==> config.mk <==
export PLATFORM = ihp-sg13g2
export DESIGN_NAME = fp32_argmax_stream
export DESIGN_NICKNAME = d
export VERILOG_FILES = /design/src/rtl/cnn_pkg.sv /design/src/rtl/fp32_gt.sv /design/src/rtl/fp32_argmax_stream.sv
export SDC_FILE = /design/constraint.sdc
export NUM_CORES = 1
export LEC_CHECK = 0
export BUFFER_PORTS_ARGS = -buffer_cell sg13g2_buf_4
export CORE_UTILIZATION = 50
export CTS_BUF_LIST = sg13g2_buf_8
export CTS_CLUSTER_SIZE = 6
export DETAILED_ROUTE_END_ITERATION = 12
export GPL_ROUTABILITY_DRIVEN = 0
export HOLD_SLACK_MARGIN = 0.05
export PLACE_DENSITY = 0.77
export SYNTH_ARGS = -nofsm -noshare
export SYNTH_HDL_FRONTEND = slang
export SYNTH_SLANG_ARGS = --single-unit
==> constraint.sdc <==
create_clock -name clk -period 2.9 [get_ports clk]
set_clock_uncertainty 0.15 [all_clocks]
set_input_delay 0.29 -clock clk [delete_from_list [all_inputs] [get_ports clk]]
set_output_delay 0.29 -clock clk [all_outputs]
set_load 0.02 [all_outputs]
==> src/rtl/cnn_pkg.sv <==
// Shared definitions for the CNN classifier output stage.
package cnn_pkg;

    localparam int unsigned FP32_W = 32;
    localparam logic [FP32_W-1:0] FP32_QNAN = 32'h7FC0_0000;

    typedef enum logic {
        COLLECT = 1'b0,
        EMIT    = 1'b1
    } state_t;

    function automatic logic fp32_is_nan(input logic [FP32_W-1:0] x);
        return (&x[30:23]) && (|x[22:0]);
    endfunction

    function automatic logic fp32_is_zero(input logic [FP32_W-1:0] x);
        return ~|x[30:0];
    endfunction

    // Maps float32 bit patterns onto unsigned keys whose order matches numeric order.
    function automatic logic [FP32_W-1:0] fp32_key(input logic [FP32_W-1:0] x);
        return x[31] ? ~x : {1'b1, x[30:0]};
    endfunction

endpackage

==> src/rtl/fp32_gt.sv <==
// Combinational float32 a > b; NaN compares false both ways, -0 equals +0.
module fp32_gt
    import cnn_pkg::*;
(
    input  logic [FP32_W-1:0] a,
    input  logic [FP32_W-1:0] b,
    output logic              gt_c
);

    logic any_nan;
    logic both_zero;

    always_comb begin
        any_nan   = fp32_is_nan(a) || fp32_is_nan(b);
        both_zero = fp32_is_zero(a) && fp32_is_zero(b);
        gt_c      = !any_nan && !both_zero && (fp32_key(a) > fp32_key(b));
    end

endmodule

==> src/rtl/fp32_argmax_stream.sv <==
// Streaming top-2 argmax over NUM_CLASSES float32 scores per frame.
module fp32_argmax_stream
    import cnn_pkg::*;
#(
    parameter int unsigned NUM_CLASSES = 10,
    parameter int unsigned IDX_W       = $clog2(NUM_CLASSES)
) (
    input  logic              clk,
    input  logic              rst,
    input  logic              in_valid,
    output logic              in_ready,
    input  logic [FP32_W-1:0] in_data,
    input  logic              in_last,
    output logic              out_valid,
    input  logic              out_ready,
    output logic [IDX_W-1:0]  out_idx,
    output logic [FP32_W-1:0] out_val,
    output logic [IDX_W-1:0]  out_idx2,
    output logic              out_err
);

    state_t              state, state_n;
    logic [IDX_W-1:0]    cnt, cnt_n;
    logic [FP32_W-1:0]   best_val, best_val_n;
    logic [IDX_W-1:0]    best_idx, best_idx_n;
    logic [FP32_W-1:0]   sec_val, sec_val_n;
    logic [IDX_W-1:0]    sec_idx, sec_idx_n;
    logic                sec_vld, sec_vld_n;
    logic                err, err_n;

    logic gt_best_c, gt_sec_c;
    logic accept, first_elem, last_elem, data_nan, best_nan;

    fp32_gt u_gt_best (.a(in_data), .b(best_val), .gt_c(gt_best_c));
    fp32_gt u_gt_sec  (.a(in_data), .b(sec_val),  .gt_c(gt_sec_c));

    always_comb begin
        first_elem = (cnt == '0);
        last_elem  = (cnt == IDX_W'(NUM_CLASSES - 1));
        data_nan   = fp32_is_nan(in_data);
        best_nan   = fp32_is_nan(best_val);
    end

    // Next-state, datapath update and handshake decode.
    always_comb begin
        state_n    = state;
        cnt_n      = cnt;
        best_val_n = best_val;
        best_idx_n = best_idx;
        sec_val_n  = sec_val;
        sec_idx_n  = sec_idx;
        sec_vld_n  = sec_vld;
        err_n      = err;
        in_ready   = 1'b0;
        out_valid  = 1'b0;
        accept     = 1'b0;

        unique case (state)
            COLLECT: begin
                in_ready = !rst;
                accept   = in_valid && !rst;
                if (accept) begin
                    cnt_n = last_elem ? '0 : cnt + IDX_W'(1);
                    if (last_elem) state_n = EMIT;
                    err_n = (first_elem ? 1'b0 : err) | data_nan | (in_last != last_elem);
                    if (first_elem) begin
                        best_val_n = in_data;
                        best_idx_n = '0;
                        sec_vld_n  = 1'b0;
                    end else if (!data_nan) begin
                        // A NaN held as best (from element 0) yields to any real score.
                        if (best_nan || gt_best_c) begin
                            if (!best_nan) begin
                                sec_val_n = best_val;
                                sec_idx_n = best_idx;
                                sec_vld_n = 1'b1;
                            end
                            best_val_n = in_data;
                            best_idx_n = cnt;
                        end else if (!sec_vld || gt_sec_c) begin
                            sec_val_n = in_data;
                            sec_idx_n = cnt;
                            sec_vld_n = 1'b1;
                        end
                    end
                end
            end
            EMIT: begin
                out_valid = 1'b1;
                if (out_ready) begin
                    state_n   = COLLECT;
                    err_n     = 1'b0;
                    sec_vld_n = 1'b0;
                end
            end
            default: state_n = COLLECT;
        endcase
    end

    always_ff @(posedge clk or posedge rst) begin
        if (rst) state <= COLLECT;
        else     state <= state_n;
    end

    always_ff @(posedge clk or posedge rst) begin
        if (rst) begin
            cnt      <= '0;
            best_val <= '0;
            best_idx <= '0;
            sec_val  <= '0;
            sec_idx  <= '0;
            sec_vld  <= 1'b0;
            err      <= 1'b0;
        end else begin
            cnt      <= cnt_n;
            best_val <= best_val_n;
            best_idx <= best_idx_n;
            sec_val  <= sec_val_n;
            sec_idx  <= sec_idx_n;
            sec_vld  <= sec_vld_n;
            err      <= err_n;
        end
    end

    assign out_idx  = best_idx;
    assign out_val  = best_val;
    assign out_idx2 = sec_idx;
    assign out_err  = err;

endmodule

### Word-level counts from Yosys, hierarchy flattened

Index checks and enable logic that the tools add are counted.

* flip-flop bits (word level): 79
* logic and storage cells: 101
* bits of input ports: 37
* output and inout bits: 43

* mux-type cells: 33
* add/sub/neg operators: 1
* bitwise logic cells: 8
* reduce and logical (&&, ||, !) cells: 40
* $lt $le $gt $ge: 2
* eq/ne operators: 9

Operators with widths (count)
* $mux 32: 9
* $not 32->32: 3
* $reduce_or 31->1: 3
* $reduce_or 23->1: 3
* $gt 32x32->1: 2
* $mux 4: 7
* $reduce_and 8->1: 3
* $mux 1: 14
* $logic_and 1x1->1: 10
* $logic_not 1->1: 9
* $ne 2x2->1 const B: 4
* $ne 4x4->1 const B: 2
* $pmux 1 s2: 3
* $reduce_and 6->1: 1
* $reduce_and 5->1: 1
* $add 4x1->4 const B: 1
* $eq 4x4->1 const B: 1
* $logic_not 4->1: 1
* $logic_or 1x1->1: 4
* $reduce_and 2->1: 2
* $reduce_and 4->1: 1
* $reduce_bool 2->1: 2
* $ne 3x3->1 const B: 1
* $not 1->1: 3
* other kinds (2): 3

### Depth between registers and ports, before layout

Gate-level depths: netlist (run 1).

* depth after elaboration: 13
* mapped depth: 16
* mapped depth without buffers: 10

### Hierarchy

From an unflattened synthesis (run 1), not the netlist that was laid out.

* cells, all modules: 815
* area, all modules: 12618.1 um^2

By module, submodules not included
* fp32_argmax_stream: cells each 281, area an instance 6874.8 um^2, instances 1
* fp32_gt: cells each 267, area an instance 2871.7 um^2, instances 2

### Least setup slack after synthesis (run 1)

No wires, ideal clock.

* kind: input to register
* start point: input in_data[31]
* end point: register sec_val[18]
* stages on the path: 15
* data required time: 2.628 ns
* slack: 0.685 ns
* arrival time: 1.943 ns
* buffers on the path: 5
* cells stage by stage: buf_8 buf_4 buf_4 xor2_1 a22oi_1 and4_1 nand4_1 or4_1 nor2_1 a21o_1 o21ai_1 a21oi_1 buf_4 buf_8 mux2_1

* word-level cells in the longest chain between the ends: 7

Ends and longest elaborated chain
* from (decl): RTL line fp32_argmax_stream.sv:12 `input logic [FP32_W-1:0] in_data,`
* $not 32->32: RTL line cnn_pkg.sv:22 `return x[31] ? ~x : {1'b1, x[30:0]};`
* $mux 32 *: RTL line cnn_pkg.sv:22
* $gt 32x32->1: RTL line fp32_gt.sv:16 `gt_c = !any_nan && !both_zero && (fp32_key(a) > fp32_key(b));`
* $logic_and 1x1->1: RTL line fp32_gt.sv:16
* $logic_or 1x1->1, on equally long branches: RTL line fp32_argmax_stream.sv:72, fp32_argmax_stream.sv:80
* $ne 2x2->1 (no line) or $reduce_bool 2->1 (tied branches)
* $reduce_and 6->1 (no line)
* to (signal assigned): RTL line fp32_argmax_stream.sv:118 `sec_val <= sec_val_n;`
* to (decl): RTL line fp32_argmax_stream.sv:26 `logic [FP32_W-1:0] sec_val, sec_val_n;`

Mark *: on every way between the ends. The rest lies on a longest branch, timed or not.
A chain may end at the register's enable or synchronous reset.

### Worst setup path in the final report (run 1)

* start point: register best_val[31], in the netlist out_val[31]
* end point: register best_val[30], in the netlist out_val[30]

* word-level cells in the longest chain between the ends: 7

Ends and longest elaborated chain
* from (decl): RTL line fp32_argmax_stream.sv:24 `logic [FP32_W-1:0] best_val, best_val_n;`
* from (signal assigned): RTL line fp32_argmax_stream.sv:116 `best_val <= best_val_n;`
* $not 32->32: RTL line cnn_pkg.sv:22
* $mux 32 *: RTL line cnn_pkg.sv:22
* $gt 32x32->1 *: RTL line fp32_gt.sv:16
* $logic_and 1x1->1 *: RTL line fp32_gt.sv:16
* $logic_or 1x1->1 *: RTL line fp32_argmax_stream.sv:72 `if (best_nan || gt_best_c) begin`
* $reduce_bool 2->1 (no line) *
* $reduce_and 4->1 (no line) *

Marked as above.

==> results.toml, run 1 <==
[status]
status = "finished with violations"
violations = "max-fanout violations"

[global_routing]
grt_overflow_total = 0
busiest_layer = "Metal2"
grt_pass1_vias = 6349
grt_max_degree = 17
gr-usage-metal4_pct = 0.313
grt_pass1_wl_um = 42500
metal2_usage_pct = 23.4
use_metal3_pct = 15.3
antenna_found_initial = 0
grt_usage_pct = 9.52

[detailed_routing]
via_per_inst = 6.68
drc_errors = 0
drt_iter0_drc = 379
num_vias = 6330
wl_um = 27200
first_pass_iters = 4
ant_nets = 0
wl_per_cell_um = 28.7

[logic_synthesis]
synth_cell_type_count = 35
yosys.area_share.simple_pct = 17.8
synth.area.mux_share_pct = 14.9
synthXorXnorAreaFrac_pct = 15.4
seq_area_frac_synth_pct = 29.9
yosys_warnings = 1
synth_comb_area_leader = "simple AND/OR/NAND/NOR gates"
synthTopCellsByArea = "dfrbpq_1, mux2_1, xnor2_1"
yosysTopAreaCell = "dfrbpq_1"
synth-compound-area-share_pct = 12.5
synth_nets = 888
synth_top_area_share_pct = 29.9
netlist_instances = 851
synth-seq-cells = 79
synth_area_sq_mm = 0.0129
avgSynthCellArea_sq_um = 15.2

[placed_design]
dp_hpwl_um = 21400
portBuffers = 79

[sta]
clock.fmax_ghz = 0.365
finalSetupTns_ns = 0
rsz0062_at_grt = "false"
hold_viol_final = 0
min_period_ns = 2.74
layout_worst_path_cycle_share_pct = 94.4
drv_fanout = 1
final-setup-viol-count = 0
slew_violations = 0
tightest_slew_ns = 0.372
max_slew_margin_pct = 85.1

[floorplan]
die-area_sq_mm = 0.0384
start_util_pct = 50.9
core_region_area_sq_mm = 0.0255
ioPinCount = 80
fp.dieH_um = 196
fp.dieW_um = 196
n_tap_cell = 0
row_count = 42

[clocking]
clock-sinks = 79
cts_resized = 0
numCtsBuffers = 17
clockBufferDepth = 2
root_buffer = "buf_8"
cts_tree = "done"
cts.clk_slew.worst_paths_ns = 0.03
htreeDepth = 4
worstSkewPairLatency_ns = 0.24

[flow_run]
drv_cap = 0

[finish]
area_growth_pct = 10.2
multi_input_area_sq_mm = 0.00783
drive_above_1_share_pct = 12.9
final_cell_mix = "mux2_1, buf_4, dfrbpq_1, buf_1, xnor2_1"
nets = 985
regArea_sq_mm = 0.00387
fill_cells = 1400
n_antenna_cell = 0
layout_commonest_cell = "mux2_1"

[pwr]
combPwrFrac_pct = 51.6
p_sw_mw = 2.62
ir_worst_vdd_mv = 9.01
p_clk_share_pct = 10.0
swShare_pct = 36.4
p_seq_share_pct = 38.4
total_power_mw = 7.21
p_leak_nw = 787
p_per_area_mw_per_mm2 = 505
intPower_mw = 4.59

[critical_path]
cp-startpoint = "out_val[31]"
end_kind = "flop"
worstPathArrival_ns = 2.70
cp.required_ns = 2.86
cp_max_fo = 8
start_kind = "flop"
r2r-start = "out_val[31]"
crit_type = "reg -> reg"

[worst_hold_path]
min-delay-start = "in_data[10]"
worstHoldPathType = "in -> reg"
==> final cells by class <==
class	count	share of cell area [%]
Timing Repair Buffer	171	13.9
Inverter	32	1.22
Clock buffer	17	2.81
Multi-Input combinational cell	647	54.9
Clock inverter	1	0.0382
Sequential cell	79	27.1
==> worst paths after layout <==
| kind | end | slack, ns | cells after the start |
|---|---|---|---|
| worst min-delay path | out_val[10] | 0.11 | 2 |
| min in group asynchronous | out_idx[3] | 0.20 | 2 |
| worst max-delay path | out_val[30] | 0.16 | 14 |
| worst min register to register | sec_vld | 0.16 | 1 |
| max in group asynchronous | out_val[14] | 1.67 | 5 |
| worst max register to register | out_val[30] | 0.16 | 14 |
==> stage by stage <==
step | instances | cell area, sq um | hold slack, ns | utilization (%) | worst slack, ns
floorplan | 851 | 12900 | 0.141 | - | 0.685
global placement | 927 | 13800 | 0.154 | 54.3 | 0.0921
detailed placement | 927 | 13800 | 0.155 | 54.3 | 0.0937
CTS | 946 | 14300 | 0.0931 | 56.0 | 0.169
global route | 947 | 14300 | 0.0797 | 56.1 | 0.0233
finish | 947 | 14300 | 0.112 | 56.1 | 0.161
==> cells by family after synthesis <==
logic type,after synthesis
compound gates,157
xor+xnor,137
buf+inv,125
flops,79
mux,105
simple gates,248
==> registers in the layout, summed over array words and instances, names as in the netlist <==
signal    count
out_idx       4
state         1
out_err       1
out_val      32
cnt           4
sec_vld       1
out_idx2      4
sec_val      32
==> synth_stat cells (all sizes together) <==
| cell type | number |
|---|---|
| mux2 | 104 |
| buf | 93 |
| dfrbpq | 79 |
| xnor2 | 69 |
| xor2 | 68 |
| o21ai | 58 |
| nor2 | 56 |
| a22oi | 39 |
| a21oi | 34 |
| inv | 32 |
| nand2 | 29 |
| nand2b | 28 |
| nand4 | 24 |
| nor4 | 24 |
| nand3 | 17 |
| nor2b | 15 |
| nor3 | 15 |
| a21o | 14 |
| a221oi | 12 |
| and2 | 10 |
| or3 | 8 |
| and4 | 7 |
| or2 | 7 |
| and3 | 3 |
| nand3b | 3 |
| or4 | 2 |
| mux4 | 1 |
==> power by group through the flow <==
stage,clock [mW],sequential (mW),combinational (mW)
final,0.722,2.77,3.72
after global routing,0.774,2.83,4.04
after CTS,0.735,2.76,3.68
after detailed placement,0,2.77,3.66
after global placement,0,2.77,3.60
after floorplan,0,2.59,2.92
==> critical path, stage by stage (launching register included) <==
cell      delay, ns
dfrbpq_1       0.30
buf_4          0.20
buf_1          0.15
xor2_1         0.24
inv_1          0.07
a21oi_1        0.08
a221oi_1       0.07
a21o_1         0.16
a221oi_1       0.25
o21ai_1        0.16
o21ai_1        0.25
a21oi_2        0.13
buf_1          0.15
buf_8          0.12
mux2_1         0.13
==> layer usage <==
layer / vias to the layer above / wire length (um)
Metal3: 211 / 12300
Metal2: 2911 / 13700
Metal5: - / 0
Metal4: 0 / 1190
Metal1: 3208 / -
==> repair_timing <==
item | CTS | global route
endpoints found under the hold margin | 1 | 0
setup buffers | 0 | 1
hold buffers | 1 | 0
setup endpoints to repair | 0 | 49
(Power assumes the default switching activity.)
==> inputs of run 2 (changes only) <==
Settings changed: PLACE_DENSITY 0.77 to 0.7.
==> run 2 against run 1 <==
Against the previous run:
- the run still ends with max-fanout violations unresolved
- fmax increased by 6.4%
- clock-buffer cell count unchanged
- largest cell class unchanged
- sequential power about the same
- cell count increased by 0.11%
- non-clock buffer count increased by 1
==> results.toml, run 2 (synthesis gave the netlist of run 1 again) <==
[critical_path]
cp_max_fo = 8
end_kind = "flop"
cp-startpoint = "out_val[31]"
start_kind = "flop"
cp.required_ns = 2.86
worstPathArrival_ns = 2.54
crit_type = "reg -> reg"
r2r-start = "out_val[31]"

[clocking]
cts.clk_slew.worst_paths_ns = 0.03
clockBufferDepth = 2
root_buffer = "buf_8"
cts_tree = "done"
htreeDepth = 4
clock-sinks = 79
worstSkewPairLatency_ns = 0.24
numCtsBuffers = 17

[sta]
fin_ws_ns = 0.327
drv_fanout = 1
max_slew_margin_pct = 86.0
finalSetupTns_ns = 0
slew_violations = 0
hold_viol_final = 0
clock.fmax_ghz = 0.389
final-setup-viol-count = 0
tightest_slew_ns = 0.352
min_period_ns = 2.57
hold_slack_ns = 0.119
rsz0062_at_grt = "false"
layout_worst_path_cycle_share_pct = 88.7

[global_routing]
grt_pass1_wl_um = 43100
grt_usage_pct = 9.66
antenna_found_initial = 0
grt_max_degree = 17
grt_overflow_total = 0
grt_pass1_vias = 6453

[floorplan]
start_util_pct = 50.9
die-area_sq_mm = 0.0384
ioPinCount = 80
row_count = 42
fp.dieH_um = 196
core_region_area_sq_mm = 0.0255
n_tap_cell = 0
fp.dieW_um = 196

[detailed_routing]
drt_iter0_drc = 343
num_vias = 6306
first_pass_iters = 4
wl_um = 27600
via_per_inst = 6.65
highest_layer = "Metal5"
wl_per_cell_um = 29.1
metal2Wirelength_um = 13900
wl_metal3_um = 12800
route.metal4.wl_um = 932
drc_errors = 0
ant_nets = 0

[placed_design]
place_ws_ns = 0.121
dp.cells = 929
dpl_cell_area_sq_mm = 0.0139
dp_hpwl_um = 21800
portBuffers = 79

[pwr]
total_power_mw = 7.25
ir_worst_vdd_mv = 8.15
p_per_area_mw_per_mm2 = 507
p_leak_nw = 784

[finish]
n_antenna_cell = 0
nets = 986
multi_input_area_sq_mm = 0.00783
fill_cells = 1402
stdcell_area_sq_mm = 0.0143
area_growth_pct = 10.5
regArea_sq_mm = 0.00387
layout_commonest_cell = "mux2_1"
drive_above_1_share_pct = 13.8
stdcell_count = 948
final_util_pct = 56.2
final_cell_mix = "mux2_1, buf_4, dfrbpq_1, xnor2_1, xor2_1"

[status]
status = "finished with violations"
violations = "max-fanout violations"

[worst_hold_path]
worstHoldPathType = "in -> reg"
min-delay-start = "in_data[25]"

[flow_run]
drv_cap = 0
## run 2: path summary, 6_finish.rpt
path                          endpoint  slack (ns)  cells after the start
setup / recovery           sec_val[11]        0.33                     14
hold / removal             out_val[25]        0.12                      2
setup reg to reg           sec_val[11]        0.33                     14
hold reg to reg             out_idx[0]        0.16                      2
max in group asynchronous  out_val[20]        1.63                      5
min in group asynchronous       cnt[0]        0.22                      2
## run 2: per-layer routing
metal | vias up | track usage (%)
Metal2 | 2934 | 23.4
Metal1 | 3213 | -
Metal4 | 2 | 0.162
Metal5 | - | 0
Metal3 | 157 | 15.9
## run 2: where the power goes
part           total, mW  internal [mW]  switching, mW
Clock              0.724          0.427          0.296
Combinational       3.76           1.97           1.79
Sequential          2.77           2.22          0.546
## run 2: layout make-up
type / count / share of cell area (%)
clock inverters: 1 / 0.0381
multi-input cells: 647 / 54.8
clock buffers: 17 / 2.80
flip-flops and latches: 79 / 27.1
repair buffers: 172 / 14.1
inverters: 32 / 1.22
## run 2: worst max-delay path, stage by stage, from the launching register on
cell and delay (ns):
dfrbpq_2 0.27, buf_1 0.26, xnor2_1 0.19, nor2_2 0.09, nor3_2 0.10, nand4_1 0.12
buf_1 0.13, nor3_2 0.10, a221oi_1 0.15, o21ai_1 0.19, a21oi_1 0.11, a21oi_1 0.13
buf_8 0.12, buf_2 0.15, mux2_1 0.19
## run 2: repair_timing
item | in CTS | in global routing
setup buffers | 0 | 0
resized for setup | 0 | 2
endpoints found under the setup margin | 0 | 59
hold buffers | 1 | 0
endpoints found under the hold margin | 1 | 0
==> inputs of run 3 (changes only) <==
Settings changed: GPL_TIMING_DRIVEN from default to 0.
==> run 3 against run 2 <==
Against the previous run:
- the run still ends with max-fanout violations unresolved
- critical endpoint is now sec_val[22]
- fmax down 7.3%
- cell count up 7.7%
- combinational power up 20%
- via count up 8.5%
==> results.toml, run 3 (synthesis gave the netlist of run 1 again) <==
[finish]
drive_above_1_share_pct = 15.1
final_cell_mix = "buf_1, mux2_1, buf_4, dfrbpq_1, xnor2_1"
stdcell_count = 1021
area_growth_pct = 17.8
regArea_sq_mm = 0.00387
nets = 1059
fill_cells = 1371
n_antenna_cell = 0
layout_commonest_cell = "buf_1"
stdcell_area_sq_mm = 0.0153
multi_input_area_sq_mm = 0.00787

[sta]
min_period_ns = 2.78
hold_slack_ns = 0.116
slew_violations = 0
hold_viol_final = 0
rsz0062_at_grt = "false"
drv_fanout = 1
clock.fmax_ghz = 0.360
max_slew_margin_pct = 84.5
tightest_slew_ns = 0.388
final-setup-viol-count = 0
layout_worst_path_cycle_share_pct = 95.7

[critical_path]
r2r-start = "sec_val[31]"
crit_type = "reg -> reg"
worstReg2RegEnd = "sec_val[22]"
worstPathArrival_ns = 2.74
rrSetupSlack_ns = 0.12
rr_worst_depth = 19
cp.required_ns = 2.87
cp_max_fo = 8
start_kind = "flop"
end_kind = "flop"

[pwr]
ir_worst_vdd_mv = 5.79
p_per_area_mw_per_mm2 = 510
p_leak_nw = 739
total_power_mw = 7.77

[worst_hold_path]
whs_endpoint = "cnt[0]"
min-delay-start = "in_valid"
hold_path_depth = 3
worstHoldPathType = "in -> reg"

[floorplan]
fp.dieH_um = 196
start_util_pct = 50.9
ioPinCount = 80
core_region_area_sq_mm = 0.0255
fp.dieW_um = 196
n_tap_cell = 0
die-area_sq_mm = 0.0384
row_count = 42

[detailed_routing]
route.metal4.wl_um = 1900
first_pass_iters = 5
metal2Wirelength_um = 15200
wl_metal3_um = 14800
via_per_inst = 6.70
wl_per_cell_um = 31.4
drc_errors = 0
drt_iter0_drc = 539
ant_nets = 0
wl_um = 32100
num_vias = 6845

[global_routing]
grt_usage_pct = 11.2
antenna_found_initial = 0
grt_pass1_wl_um = 48700
grt_overflow_total = 0
grt_max_degree = 17
grt_pass1_vias = 6768

[placed_design]
dpl_cell_area_sq_mm = 0.0143
dp_hpwl_um = 24900
dp.cells = 980
portBuffers = 63

[clocking]
numCtsBuffers = 17
clock-sinks = 79
htreeDepth = 4
cts_tree = "done"
root_buffer = "buf_8"
cts.clk_slew.worst_paths_ns = 0.04
worstSkewPairLatency_ns = 0.24
clockBufferDepth = 2

[status]
status = "finished with violations"
violations = "max-fanout violations"

[flow_run]
drv_cap = 0
==> run 3: cell types whose count changed in the layout (fill, tap and decap cells not counted), sizes merged <==
cell / change
buf: +73
==> run 3: routing by layer <==
metal	vias to the layer above	GRT usage, %	share of wire [%]
Metal1	3364	-	-
Metal4	8	0.209	5.9
Metal2	3196	27.5	47
Metal5	-	0.181	0.52
Metal3	277	17.9	46
==> run 3: through the flow <==
step	setup TNS [ns]	utilization [%]	worst slack, ns
2_1_floorplan	0	-	0.685
3_3_place_gp	0	54.4	0.179
3_5_place_dp	-53.85	56.3	-0.930
4_1_cts	0	59.0	0.0125
5_1_grt	0	59.9	0.0119
6_report	0	59.9	0.123
==> run 3: where the power goes <==
part | switching (mW) | total [mW] | internal [mW]
registers | 0.305 | 2.52 | 2.21
logic | 2.23 | 4.52 | 2.29
clock network | 0.301 | 0.729 | 0.427
total | 2.84 | 7.77 | 4.94
==> run 3: final cells by class <==
class / count / area share [%]
multi-input cells: 647 / 51.6
flip-flops and latches: 79 / 25.4
repair buffers: 152 / 12.0
plain buffers: 93 / 7.16
clock buffers: 17 / 2.63
inverters: 32 / 1.18
clock inverters: 1 / 0.0357
==> run 3: how the worst max path moves through the flow <==
| stage | start | endpoint | slack, ns | depth (start not counted) |
|---|---|---|---|---|
| 2_1_floorplan | in_data[31] | sec_val[18] | 0.69 | 15 |
| 3_3_place_gp | rst | out_val[14] | 0.18 | 2 |
| 3_5_place_dp | sec_val[31] | sec_val[18] | -0.93 | 20 |
| 4_1_cts | out_val[31] | out_idx[1] | 0.01 | 24 |
| 5_1_grt | in_data[31] | sec_val[22] | 0.01 | 19 |
| 6_report | sec_val[31] | sec_val[22] | 0.12 | 19 |
==> run 3: timing repair <==
action | 4_1_cts | 5_1_grt
pin swaps | 7 | 15
hold endpoints to repair | 1 | 0
setup buffers | 10 | 13
setup endpoints to repair | 73 | 50
hold buffers | 1 | 0
gates resized for setup | 48 | 24
==> run 3: worst max-delay path, stage by stage (launching register included) <==
cell and delay, ns:
dfrbpq_1 0.18, buf_4 0.10, buf_4 0.13, buf_4 0.13, buf_8 0.09, buf_4 0.11
buf_8 0.10, nand3_1 0.07, a22oi_1 0.11, nand4_1 0.15, or4_1 0.28, nor4_2 0.20
nor3_1 0.10, o21ai_1 0.10, a21oi_1 0.11, buf_4 0.09, buf_8 0.09, buf_8 0.08
buf_4 0.11, mux2_1 0.15
